[src/rtl/tms_pulse_pkg.sv]
// tms_pulse_pkg: shared types, default sizes and channel-rotation helper for tms_pulse_seq
package tms_pulse_pkg;
  localparam int DEF_CLK_PER_US = 50;
  localparam int DEF_N_CH = 5;
  localparam int DEF_TW = 24;
  localparam int DEF_CW = 8;
  typedef enum logic [1:0] {IDLE, ON, OFF, GAP} state_t;
  typedef struct packed {
    logic [DEF_TW-1:0] on_time;
    logic [DEF_TW-1:0] pulse_period;
    logic [DEF_CW-1:0] pulses;
    logic [DEF_TW-1:0] burst_period;
    logic [DEF_CW-1:0] bursts;
    logic [DEF_N_CH-1:0] ch_mask;
    logic rotate;
  } cfg_t;
  // Lowest mask bit strictly above the one-hot cur, wrapping to the lowest set bit; cur=0 gives the lowest.
  function automatic logic [DEF_N_CH-1:0] next_ch(input logic [DEF_N_CH-1:0] mask, input logic [DEF_N_CH-1:0] cur);
    logic [DEF_N_CH-1:0] hi;
    hi = mask & ~((cur << 1) - DEF_N_CH'(1));
    return hi != '0 ? hi & (-hi) : mask & (-mask);
  endfunction
endpackage

[src/rtl/us_tick_gen.sv]
// us_tick_gen: prescaler giving a one-cycle tick every DIV clocks, restartable
module us_tick_gen #(
  parameter int DIV = 50
) (
  input  logic sys_clk,
  input  logic sys_rst_n,
  input  logic restart,
  output logic tick
);
  localparam int W = DIV > 1 ? $clog2(DIV) : 1;
  logic [W-1:0] cnt;
  assign tick = cnt == W'(DIV - 1);
  always_ff @(posedge sys_clk or negedge sys_rst_n)
    if (!sys_rst_n) cnt <= '0;
    else cnt <= restart || tick ? '0 : cnt + W'(1);
endmodule

[src/rtl/tms_pulse_seq.sv]
// tms_pulse_seq: multi-channel IGBT pulse/burst sequencer timed on a 1 us tick
module tms_pulse_seq
  import tms_pulse_pkg::*;
#(
  parameter int CLK_PER_US = DEF_CLK_PER_US,
  parameter int N_CH = DEF_N_CH,
  parameter int TW = DEF_TW,
  parameter int CW = DEF_CW
) (
  input  logic            sys_clk,
  input  logic            sys_rst_n,
  input  logic            start,
  input  logic            stop,
  input  logic [TW-1:0]   cfg_on_time,
  input  logic [TW-1:0]   cfg_pulse_period,
  input  logic [CW-1:0]   cfg_pulses,
  input  logic [TW-1:0]   cfg_burst_period,
  input  logic [CW-1:0]   cfg_bursts,
  input  logic [N_CH-1:0] cfg_ch_mask,
  input  logic            cfg_rotate,
  output logic [N_CH-1:0] igbt,
  output logic            busy,
  output logic            done,
  output logic            aborted,
  output logic            cfg_err,
  output logic [CW-1:0]   pulse_cnt,
  output logic [CW-1:0]   burst_cnt
);
  state_t state, state_nx;
  cfg_t cfg, cfg_nx;
  logic [TW-1:0] t, t_nx, t_inc;
  logic [TW+CW-1:0] b, b_nx, b_inc, bp_ext;
  logic [CW-1:0] pc, pc_nx, bc, bc_nx;
  logic [N_CH-1:0] ch, ch_nx;
  logic tick, restart, req, bad;
  logic fin_c, ab_c, err_c, fin_q, ab_q, err_q;
  us_tick_gen #(.DIV(CLK_PER_US)) u_tick (
    .sys_clk(sys_clk), .sys_rst_n(sys_rst_n), .restart(restart), .tick(tick)
  );
  assign t_inc = t + TW'(1);
  assign b_inc = b + (TW+CW)'(1);
  assign bp_ext = {{CW{1'b0}}, cfg.burst_period};
  // Starts count only once the previous sequence has fully drained from the output stage.
  assign req = start && !stop && state == IDLE && !busy;
  assign bad = cfg_on_time == '0 || cfg_on_time >= cfg_pulse_period || cfg_pulses == '0
            || cfg_bursts == '0 || cfg_ch_mask == '0;
  always_comb begin
    state_nx = state;
    cfg_nx = cfg;
    t_nx = state != IDLE && tick ? t_inc : t;
    b_nx = state != IDLE && tick ? b_inc : b;
    pc_nx = pc;
    bc_nx = bc;
    ch_nx = ch;
    restart = 1'b0;
    fin_c = 1'b0;
    ab_c = 1'b0;
    err_c = 1'b0;
    if (state == IDLE) begin
      err_c = req && bad;
      if (req && !bad) begin
        cfg_nx = '{on_time: cfg_on_time, pulse_period: cfg_pulse_period, pulses: cfg_pulses,
                   burst_period: cfg_burst_period, bursts: cfg_bursts, ch_mask: cfg_ch_mask,
                   rotate: cfg_rotate};
        state_nx = ON;
        t_nx = '0;
        b_nx = '0;
        pc_nx = '0;
        bc_nx = '0;
        ch_nx = cfg_rotate ? next_ch(cfg_ch_mask, '0) : cfg_ch_mask;
        restart = 1'b1;
      end
    end else if (stop) begin
      state_nx = IDLE;
      ab_c = 1'b1;
    end else if (state == ON) begin
      if (tick && t_inc == cfg.on_time) state_nx = OFF;
    end else if (state == OFF) begin
      if (tick && t_inc == cfg.pulse_period) begin
        t_nx = '0;
        ch_nx = cfg.rotate ? next_ch(cfg.ch_mask, ch) : ch;
        state_nx = ON;
        pc_nx = pc + CW'(1);
        if (pc_nx == cfg.pulses) begin
          pc_nx = '0;
          bc_nx = bc + CW'(1);
          if (bc_nx == cfg.bursts) begin
            state_nx = IDLE;
            fin_c = 1'b1;
          end else if (bp_ext > b_inc) state_nx = GAP;
          else b_nx = '0;
        end
      end
    end else if (tick && b_inc == bp_ext) begin
      state_nx = ON;
      t_nx = '0;
      b_nx = '0;
    end
  end
  always_ff @(posedge sys_clk or negedge sys_rst_n)
    if (!sys_rst_n) begin
      state <= IDLE;
      cfg <= '0;
      t <= '0;
      b <= '0;
      pc <= '0;
      bc <= '0;
      ch <= '0;
      fin_q <= 1'b0;
      ab_q <= 1'b0;
      err_q <= 1'b0;
    end else begin
      state <= state_nx;
      cfg <= cfg_nx;
      t <= t_nx;
      b <= b_nx;
      pc <= pc_nx;
      bc <= bc_nx;
      ch <= ch_nx;
      fin_q <= fin_c;
      ab_q <= ab_c;
      err_q <= err_c;
    end
  // Output stage: every pin is a flop fed from the sequencer state.
  always_ff @(posedge sys_clk or negedge sys_rst_n)
    if (!sys_rst_n) begin
      igbt <= '0;
      busy <= 1'b0;
      done <= 1'b0;
      aborted <= 1'b0;
      cfg_err <= 1'b0;
      pulse_cnt <= '0;
      burst_cnt <= '0;
    end else begin
      igbt <= state == ON ? ch : '0;
      busy <= state != IDLE;
      done <= fin_q;
      aborted <= ab_q;
      cfg_err <= err_q;
      pulse_cnt <= pc;
      burst_cnt <= bc;
    end
endmodule

[config.mk]
export PLATFORM = ihp-sg13g2
export DESIGN_NAME = tms_pulse_seq
export DESIGN_NICKNAME = d
export VERILOG_FILES = /design/src/rtl/tms_pulse_pkg.sv /design/src/rtl/us_tick_gen.sv /design/src/rtl/tms_pulse_seq.sv
export SDC_FILE = /design/constraint.sdc
export NUM_CORES = 1
export LEC_CHECK = 0
export ABC_AREA = 0
export BUFFER_PORTS_ARGS = -buffer_cell sg13g2_buf_2
export CAP_MARGIN = 5
export CORE_ASPECT_RATIO = 0.6
export CORE_UTILIZATION = 40
export DETAILED_ROUTE_END_ITERATION = 10
export SKIP_CTS_REPAIR_TIMING = 1
export SYNTH_ARGS = -nofsm -noshare
export SYNTH_HDL_FRONTEND = slang
export SYNTH_HIERARCHICAL = 1
export SYNTH_SLANG_ARGS = --single-unit
[constraint.sdc]
create_clock -name sys_clk -period 2.6 [get_ports sys_clk]
set_input_delay 0.13 -clock sys_clk [delete_from_list [all_inputs] [get_ports sys_clk]]
set_output_delay 0.13 -clock sys_clk [all_outputs]
set_load 0.03 [all_outputs]
==> impl_metrics.py, run 1 <==
metrics = {
    "status": {
        "outcome": "complete, no violations",
    },
    "synth": {
        "synth_cell_types": 33,
        "syn_area_per_cell_um2": 15.3,
        "ys_seq_area_share_pct": 41.8,
        "ys_seq_elements": 207,
        "synthCells": 1582,
        "netlist_area_mm2": 0.0243,
        "synth_fp_nets": 1680,
        "ys_warn_count": 4,
    },
    "critical_path": {
        "cp.arrival_ps": 2600,
        "rr_endpoint": "b[12]$_DFF_PN0_",
        "worstPathRequired_ps": 2730,
        "crit_fanout": 8,
        "end_kind": "register",
        "setup.worst_path.class": "register to register",
        "reg2reg_setup_slack_ps": 130,
        "rr_worst_depth": 14,
        "startpoint_type": "register",
        "timing.rr.start": "b[1]$_DFF_PN0_",
    },
    "grt": {
        "antenna_found_initial": 0,
        "use_metal3_pct": 16.2,
        "use_metal4_pct": 0.145,
        "grt_max_degree": 9,
        "grtUsagemetal2_pct": 18.4,
        "grt_pass1_vias": 12300,
        "grt_overflow_total": 0,
        "grt_usage_pct": 8.70,
        "top_usage_layer": "Metal2",
        "grt_pass1_wl_um": 83300,
    },
    "sta": {
        "hold_viol_final": 0,
        "fmax_mhz": 405,
        "tightest_slew_ps": 445,
        "timing.final.crit_share_pct": 95.0,
        "holdWs_ps": 58.3,
        "report.final.setup_viol": 0,
        "maxSlewHeadroom_pct": 82.2,
        "timing.final.ws_setup_ps": 130,
        "fin_skew_ps": 9.09,
        "slew_viol_final": 0,
        "min_period_ps": 2470,
        "drv_fanout": 0,
    },
    "floorplan": {
        "die_height_um": 226,
        "nWellTaps": 0,
        "die_area_mm2": 0.0797,
        "core_mm2": 0.0601,
        "start_util_pct": 40.4,
        "fp.dieW_um": 353,
        "ioPinCount": 123,
        "rows": 50,
    },
    "placed_design": {
        "pre_cts_ws_ps": 102,
        "dp.cells": 1735,
        "dpl-instance-area_mm2": 0.0255,
        "port_buffers": 122,
        "dp.final_hpwl_um": 43600,
        "gp_congestion": 0.524,
    },
    "worst_hold_path": {
        "whs_path_depth": 3,
        "min-delay-start": "cfg_pulse_period[9]",
        "hold_class": "input pin to register",
        "hold_path_end": "cfg[55]$_DFFE_PN0P_",
    },
    "finish": {
        "syn2layout_area_growth_pct": 11.7,
        "layout-drive-gt1-share_pct": 11.2,
        "fillerInstances": 3616,
        "stdcell_area_mm2": 0.0271,
        "nNetsFinal": 1876,
        "multiInputGateArea_mm2": 0.0126,
        "instances_no_fill": 1779,
        "insertedDiodeCount": 0,
        "regArea_mm2": 0.0101,
    },
    "clocking": {
        "htreeDepth": 2,
        "clk_pin_slew_worst_paths_ps": 30,
        "cts_root_buf": "buf_16",
        "tritoncts": "done",
        "clock_path_buffers": 3,
        "cts_inserted_buffers": 31,
        "cts_sinks": 207,
        "clk_latency_ps": 260,
    },
    "pwr": {
        "ir_drop_uv": 5410,
        "power_density_mw_per_mm2": 397,
        "p_leak_nw": 2200,
    },
    "detailed_routing": {
        "drt_iter0_drc": 511,
        "wl_per_cell_um": 30.6,
        "drt_wl_total_um": 54400,
        "wl_metal4_um": 1180,
        "drt_first_pass_iters": 4,
        "wl_metal3_um": 27900,
        "post-route-drc-count": 0,
        "vias": 11900,
        "drt-vias-per-instance": 6.66,
        "drt-metal2-wl_um": 25000,
        "detail-route-antenna-nets": 0,
    },
    "flow_run": {
        "max_cap_viol_count": 0,
    },
}
Yosys cell counts:
master / number / area, um2
mux2_1: 90 / 1630
and3_1: 16 / 203
a21oi_2: 2 / 29.0
a21o_1: 20 / 254
and2_1: 35 / 318
nand2b_1: 66 / 599
inv_1: 72 / 392
buf_4: 8 / 116
nor4_1: 35 / 381
nor2b_1: 46 / 417
nor4_2: 10 / 218
a22oi_1: 28 / 304
a21oi_1: 65 / 590
o21ai_1: 128 / 1160
dfrbpq_1: 207 / 10100
a221oi_1: 27 / 392
nand4_1: 48 / 523
or2_1: 18 / 163
and4_1: 24 / 348
xor2_1: 41 / 595
or4_1: 6 / 87.1
nand3_1: 71 / 644
nor2_2: 3 / 32.7
or3_1: 7 / 88.9
nand3b_1: 14 / 178
xnor2_1: 78 / 1130
nor3_1: 71 / 644
nand2_1: 112 / 813
buf_8: 7 / 165
nor2_1: 108 / 784
buf_2: 29 / 263
and3_2: 2 / 25.4
buf_1: 88 / 639
cell type report:
class                      instances  area share (%)
sequential                       207            37.4
timing repair buffer             295            9.25
clock inverter                     1          0.0201
multi-input combinational       1171            46.4
clock buffer                      33            5.52
inverter                          72            1.45
worst max path at each step:
stage	start	end	depth (start not counted)
global placement	t[7]$_DFF_PN0_	pc[6]$_DFFE_PN0P_	14
detailed placement	t[3]$_DFF_PN0_	pc[1]$_DFFE_PN0P_	12
CTS	t[3]$_DFF_PN0_	pc[5]$_DFFE_PN0P_	14
floorplan	t[3]$_DFF_PN0_	pc[3]$_DFFE_PN0P_	15
finish	b[1]$_DFF_PN0_	b[12]$_DFF_PN0_	14
global route	b[5]$_DFF_PN0_	b[12]$_DFF_PN0_	14
sequential cells by signal, indices dropped and copies added, names as in the netlist, 5 cells and up:
| signal | count |
|---|---|
| pc | 8 |
| bc | 8 |
| ch | 5 |
| bp_ext | 24 |
| cfg | 70 |
| t | 24 |
| u_tick/cnt | 6 |
| b | 32 |
| burst_cnt | 8 |
| pulse_cnt | 8 |
| igbt | 5 |
through the flow:
stage / total power [W] / setup TNS [ps] / utilization [%]
2_1_floorplan: 0.00727 / 0 / -
4_1_cts: 0.0107 / 0 / 45.0
6_report: 0.0108 / 0 / 45.1
5_1_grt: 0.0112 / -56.1 / 45.1
3_3_place_gp: 0.00785 / 0 / 42.5
3_5_place_dp: 0.00791 / 0 / 42.5
per-layer routing:
metal / up-vias / part of all wire (%)
Metal1: 6071 / -
Metal2: 5527 / 46
Metal3: 241 / 51
Metal4: 14 / 2.2
Metal5: - / 0.61
cells in the final DEF (no fill, tap or decap), drive strengths merged, types with 18 or more instances in the layout:
master,count
nor2,111
mux2,90
nand2b,66
nor3,71
a221oi,27
and4,24
nand4,48
buf,328
and2,35
o21ai,128
a22oi,28
or2,18
a21o,20
nand2,112
xnor2,78
dfrbpq,207
nor4,45
a21oi,67
nor2b,46
and3,18
nand3,71
inv,73
xor2,41
power by group:
part / switching (W) / internal (W)
combinational: 0.00107 / 0.00104
clock: 0.000972 / 0.00185
sequential: 0.000528 / 0.00530
cells by family after synthesis:
family                    after synthesis  share of synthesized area [%]
buffers and inverters                 204                           6.49
muxes                                  90                           6.73
DFF                                   207                           41.8
xor gates and xnor gates              119                           7.12
AOI/OAI and AO/OA                     270                           11.2
and+or+nand+nor                       692                           26.6
critical path, cell delays in order, from the launching register on:
cell and delay [ps]:
dfrbpq_1 230, nand4_1 150, buf_2 130, nor4_2 270, buf_1 160, and4_1 180, a22oi_1 70, nand3b_1 190
nor4_2 230, a21oi_2 100, buf_1 140, nor2_2 80, and2_1 160, buf_1 180, nor3_1 70
No activity file was read; power rests on OpenSTA's default activity.
==> run 2, diff against run 1 <==
--- a/config.mk
+++ b/config.mk
@@ -9,8 +9,9 @@
 export BUFFER_PORTS_ARGS = -buffer_cell sg13g2_buf_2
 export CAP_MARGIN = 5
 export CORE_ASPECT_RATIO = 0.6
-export CORE_UTILIZATION = 40
+export CORE_UTILIZATION = 61
 export DETAILED_ROUTE_END_ITERATION = 10
+export PLACE_DENSITY = 0.83
 export SKIP_CTS_REPAIR_TIMING = 1
 export SYNTH_ARGS = -nofsm -noshare
 export SYNTH_HDL_FRONTEND = slang
==> impl_metrics.py, run 2 (synthesis results as in run 1) <==
metrics = {
    "critical_path": {
        "end_kind": "register",
        "cp.arrival_ps": 2700,
        "startpoint_type": "register",
        "cp_common_cell": "buf_1",
        "cp_slowest_cell": "dfrbpq_1",
        "worstPathRequired_ps": 2770,
        "crit_chain": "nand3_1, buf_1, buf_1, nor3_1, nand4_1, xnor2_1, o21ai_1, nor4_2, a21oi_2, nor4_1, and2_1, buf_1, nor3_1",
        "crit_fanout": 8,
        "setup.worst_path.class": "register to register",
        "path_delay_family": "simple AND/OR/NAND/NOR gates",
        "critPathBufInv": 3,
        "crit_path_max_incr_delay_ps": 270,
    },
    "finish": {
        "largestRegisters": "cfg x70, b x32",
        "syn2layout_area_growth_pct": 12.8,
        "layout-drive-gt1-share_pct": 11.1,
        "fillerInstances": 1785,
        "regArea_mm2": 0.0101,
        "instances_no_fill": 1803,
        "nNetsFinal": 1900,
        "layout_commonest_cell": "dfrbpq_1",
        "insertedDiodeCount": 0,
        "final_cell_mix": "dfrbpq_1, buf_1, buf_2, o21ai_1, nand2_1",
        "largest_register_ffs": 70,
        "multiInputGateArea_mm2": 0.0126,
        "top_register": "cfg",
    },
    "clocking": {
        "htreeDepth": 2,
        "clk_latency_ps": 300,
        "cts_sinks": 207,
        "clock_path_buffers": 3,
        "tritoncts": "done",
        "cts_root_buf": "buf_8",
        "clk_pin_slew_worst_paths_ps": 30,
        "cts_inserted_buffers": 31,
    },
    "grt": {
        "grt_pass1_vias": 12300,
        "grt_usage_pct": 12.3,
        "grt_max_degree": 9,
        "grt_pass1_wl_um": 82700,
        "grt_overflow_total": 0,
        "antenna_found_initial": 0,
    },
    "placed_design": {
        "gp_congestion": 0.537,
        "port_buffers": 122,
        "pre_cts_ws_ps": -82.9,
        "dp.cells": 1729,
        "dp.final_hpwl_um": 41600,
    },
    "floorplan": {
        "nWellTaps": 0,
        "rows": 40,
        "ioPinCount": 123,
        "start_util_pct": 62.5,
        "die_height_um": 190,
        "fp.dieW_um": 293,
        "die_area_mm2": 0.0554,
        "core_mm2": 0.0388,
    },
    "pwr": {
        "power_density_mw_per_mm2": 388,
        "finalPower_w": 0.0106,
        "p_leak_nw": 891,
        "ir_drop_uv": 9650,
    },
    "sta": {
        "rsz0062_at_grt": "yes",
        "timing.final.ws_setup_ps": 68.9,
        "drv_fanout": 0,
        "hold_viol_final": 0,
        "tightest_slew_ps": 412,
        "slew_viol_final": 0,
        "report.final.setup_viol": 0,
        "maxSlewHeadroom_pct": 83.6,
        "timing.final.crit_share_pct": 97.3,
        "fmax_mhz": 395,
        "fin_skew_ps": 10.8,
        "min_period_ps": 2530,
    },
    "flow_run": {
        "max_cap_viol_count": 0,
    },
    "detailed_routing": {
        "drt_wl_total_um": 53500,
        "detail-route-antenna-nets": 0,
        "drt-vias-per-instance": 6.84,
        "drt_iter0_drc": 844,
        "vias": 12300,
        "post-route-drc-count": 0,
        "wl_per_cell_um": 29.7,
        "drt_first_pass_iters": 5,
    },
    "worst_hold_path": {
        "hold_class": "input pin to register",
    },
    "status": {
        "outcome": "complete, no violations",
    },
}
[run 2: worst paths after layout]
kind | start | end | slack, ps | depth (start not counted)
min | cfg_pulse_period[9] | cfg[55]$_DFFE_PN0P_ | 20 | 3
min in group asynchronous | sys_rst_n | b[27]$_DFF_PN0_ | 120 | 1
max reg2reg | b[4]$_DFF_PN0_ | b[0]$_DFF_PN0_ | 70 | 13
min reg2reg | ab_q$_DFF_PN0_ | aborted$_DFF_PN0_ | 200 | 0
max in group asynchronous | sys_rst_n | t[19]$_DFF_PN0_ | 1620 | 5
max | b[4]$_DFF_PN0_ | b[0]$_DFF_PN0_ | 70 | 13
[run 2: final cells by class]
type,count,share of cell area (%)
clock buffers,33,5.07
clock inverters,1,0.0199
repair buffers,319,10.4
flip-flops and latches,207,37.0
multi-input cells,1171,46.0
inverters,72,1.43
[run 2: tightest hold or removal path, stage by stage]
cell and delay, ps:
buf_2 70, nand2_1 40, o21ai_1 40
[run 2: report_power, final]
part,internal [W],switching [W],total (W)
Clock,0.00170,0.000939,0.00264
Combinational,0.00105,0.00110,0.00216
Sequential,0.00530,0.000526,0.00582
[run 2: per-stage QoR]
stage                     setup TNS (ps)  hold slack [ps]  area (um2)  util [%]
after global routing                -469            0.243       27400      70.5
after CTS                          -1060            -10.3       26800      69.1
after global placement                 0              189       25400      65.5
final                                  0             22.7       27400      70.5
after floorplan                        0              184       24300         -
after detailed placement            -844              189       25400      65.5
[run 2: layer usage]
layer,GRT usage (%),vias to the layer above,wire length [um]
Metal1,-,6112,-
Metal2,27.4,5757,24900
Metal3,21.9,451,26300
Metal4,0.0697,17,2070
Metal5,0.131,-,267
==> run 3, diff against run 2 <==
--- a/config.mk
+++ b/config.mk
@@ -5,11 +5,11 @@
 export SDC_FILE = /design/constraint.sdc
 export NUM_CORES = 1
 export LEC_CHECK = 0
-export ABC_AREA = 0
+export ABC_AREA = 1
 export BUFFER_PORTS_ARGS = -buffer_cell sg13g2_buf_2
 export CAP_MARGIN = 5
 export CORE_ASPECT_RATIO = 0.6
-export CORE_UTILIZATION = 61
+export CORE_UTILIZATION = 60
 export DETAILED_ROUTE_END_ITERATION = 10
 export PLACE_DENSITY = 0.83
 export SKIP_CTS_REPAIR_TIMING = 1
==> impl_metrics.py, run 3 <==
metrics = {
    "finish": {
        "instances_no_fill": 1793,
        "final_cell_mix": "nand2_1, buf_1, dfrbpq_1, inv_1, nor2_1",
        "fillerInstances": 1440,
        "layout-drive-gt1-share_pct": 15.7,
        "layout_commonest_cell": "nand2_1",
        "nNetsFinal": 1890,
        "largest_register_ffs": 70,
        "top_register": "cfg",
        "multiInputGateArea_mm2": 0.00966,
        "largestRegisters": "cfg x70, b x32",
        "insertedDiodeCount": 0,
        "regArea_mm2": 0.0101,
        "syn2layout_area_growth_pct": 22.0,
    },
    "sta": {
        "rsz0062_at_grt": "yes",
        "holdWs_ps": 11.3,
        "tightest_slew_ps": 347,
        "hold_viol_final": 0,
        "report.final.setup_viol": 79,
        "drv_fanout": 0,
        "fmax_mhz": 330,
        "timing.final.crit_share_pct": 117,
        "tns_ps": -23990,
        "fin_skew_ps": 6.81,
        "slew_viol_final": 0,
        "timing.final.ws_setup_ps": -433,
        "min_period_ps": 3030,
        "maxSlewHeadroom_pct": 86.2,
    },
    "synth": {
        "synth_most_common_cell": "nand2_1",
        "synth_common_cells": "nand2_1, dfrbpq_1, nor2_1",
        "synthCells": 1414,
        "ys_seq_area_share_pct": 48.6,
        "ys_warn_count": 4,
        "yosysTopAreaCellShare_pct": 48.6,
        "yosysTopAreaCell": "dfrbpq_1",
        "synth_cell_types": 31,
        "synth_area_leaders": "dfrbpq_1, nand2_1, nor2_1",
        "syn_area_per_cell_um2": 14.8,
        "netlist_area_mm2": 0.0209,
        "ys_seq_elements": 207,
        "synth_fp_nets": 1512,
        "ys_dominant_reg_cell": "dfrbpq_1",
    },
    "placed_design": {
        "dp.final_hpwl_um": 32800,
        "port_buffers": 122,
        "gp_congestion": 0.540,
        "dp.cells": 1737,
    },
    "clocking": {
        "htreeDepth": 2,
        "clock_path_buffers": 3,
        "tritoncts": "done",
        "cts_inserted_buffers": 31,
        "clk_pin_slew_worst_paths_ps": 30,
        "cts_sinks": 207,
        "clk_latency_ps": 300,
        "cts_root_buf": "buf_8",
    },
    "critical_path": {
        "worstPathRequired_ps": 2770,
        "cp.arrival_ps": 3200,
        "crit_fanout": 8,
        "cp_slowest_cell": "nand4_1",
        "setup.worst_path.class": "register to register",
        "startpoint_type": "register",
        "crit_path_max_incr_delay_ps": 200,
        "end_kind": "register",
    },
    "floorplan": {
        "ioPinCount": 123,
        "start_util_pct": 62.0,
        "die_height_um": 179,
        "nWellTaps": 0,
        "fp.dieW_um": 276,
        "die_area_mm2": 0.0495,
        "rows": 37,
        "core_mm2": 0.0336,
    },
    "status": {
        "outcome": "complete, but fails checks",
        "violations": "negative setup slack",
    },
    "pwr": {
        "p_leak_nw": 688,
        "power_density_mw_per_mm2": 485,
        "finalPower_w": 0.0123,
        "ir_drop_uv": 12000,
    },
    "detailed_routing": {
        "detail-route-antenna-nets": 0,
        "drt_wl_total_um": 42800,
        "drt_first_pass_iters": 4,
        "post-route-drc-count": 0,
        "vias": 10600,
        "drt_iter0_drc": 564,
        "wl_per_cell_um": 23.9,
        "drt-vias-per-instance": 5.91,
    },
    "grt": {
        "antenna_found_initial": 0,
        "grt_max_degree": 9,
        "grt_overflow_total": 0,
        "grt_pass1_vias": 10800,
        "grt_usage_pct": 11.1,
        "grt_pass1_wl_um": 67200,
    },
    "flow_run": {
        "max_cap_viol_count": 0,
    },
    "worst_hold_path": {
        "hold_class": "input pin to register",
    },
}
[run 3: changes by cell type in the layout (fill, tap and decap cells not counted), sizes merged, moves of 38 or more]
cell,delta
buf,+89
inv,+88
mux2,-49
nand2,+142
nor2,+75
nor3,-38
[run 3: path summary, 6_finish.rpt]
| kind | startpoint | end | slack [ps] | depth (start not counted) |
|---|---|---|---|---|
| setup / recovery | b[1]$_DFF_PN0_ | b[2]$_DFF_PN0_ | -430 | 25 |
| hold / removal | cfg_burst_period[5] | bp_ext[5]$_DFFE_PN0P_ | 10 | 3 |
| setup reg to reg | b[1]$_DFF_PN0_ | b[2]$_DFF_PN0_ | -430 | 25 |
| hold reg to reg | err_q$_DFF_PN0_ | cfg_err$_DFF_PN0_ | 190 | 0 |
| max in group asynchronous | sys_rst_n | cfg[77]$_DFFE_PN0P_ | 1640 | 5 |
| min in group asynchronous | sys_rst_n | cfg[10]$_DFFE_PN0P_ | 260 | 2 |
[run 3: kinds of logic after synthesis]
logic type                count (synthesis)  synth area share (%)
xor gates and xnor gates                 97                  6.75
buffers and inverters                   208                  6.39
AOI/OAI and AO/OA                       206                  9.12
muxes                                    41                  3.57
DFF                                     207                  48.6
and+or+nand+nor                         655                  25.6
[run 3: where the power goes]
group / internal, W / switching, W
clock: 0.00170 / 0.000923
sequential: 0.00596 / 0.000510
combinational: 0.00145 / 0.00180
[run 3: cell type report]
type / count / share of cell area, %
Clock inverter: 1 / 0.0214
Inverter: 160 / 3.50
Multi-Input combinational cell: 999 / 37.9
Clock buffer: 33 / 5.45
Sequential cell: 207 / 39.8
Timing Repair Buffer: 393 / 13.3
[run 3: worst max-delay path, delay by kind of cell (launching register included)]
family	cells	cell delay (ps)
AOI/OAI and AO/OA	2	210
buffers and inverters	3	290
DFF	1	190
and+or+nand+nor	20	2210
[run 3: metal layers]
metal	wire [um]	GRT usage, %	up-vias	part of all wire (%)
Metal2	21300	26.2	4802	50
Metal1	-	-	5488	-
Metal5	9	0	-	0.021
Metal4	1460	0.0906	2	3.4
Metal3	20000	19.1	298	47
[run 3: metrics by stage]
step | area (um2) | setup WS (ps) | utilization (%)
after floorplan | 21100 | -347 | -
after global placement | 23600 | -179 | 70.3
after detailed placement | 23600 | -438 | 70.3
after CTS | 25000 | -447 | 74.4
after global routing | 25500 | -663 | 75.7
final | 25500 | -433 | 75.7
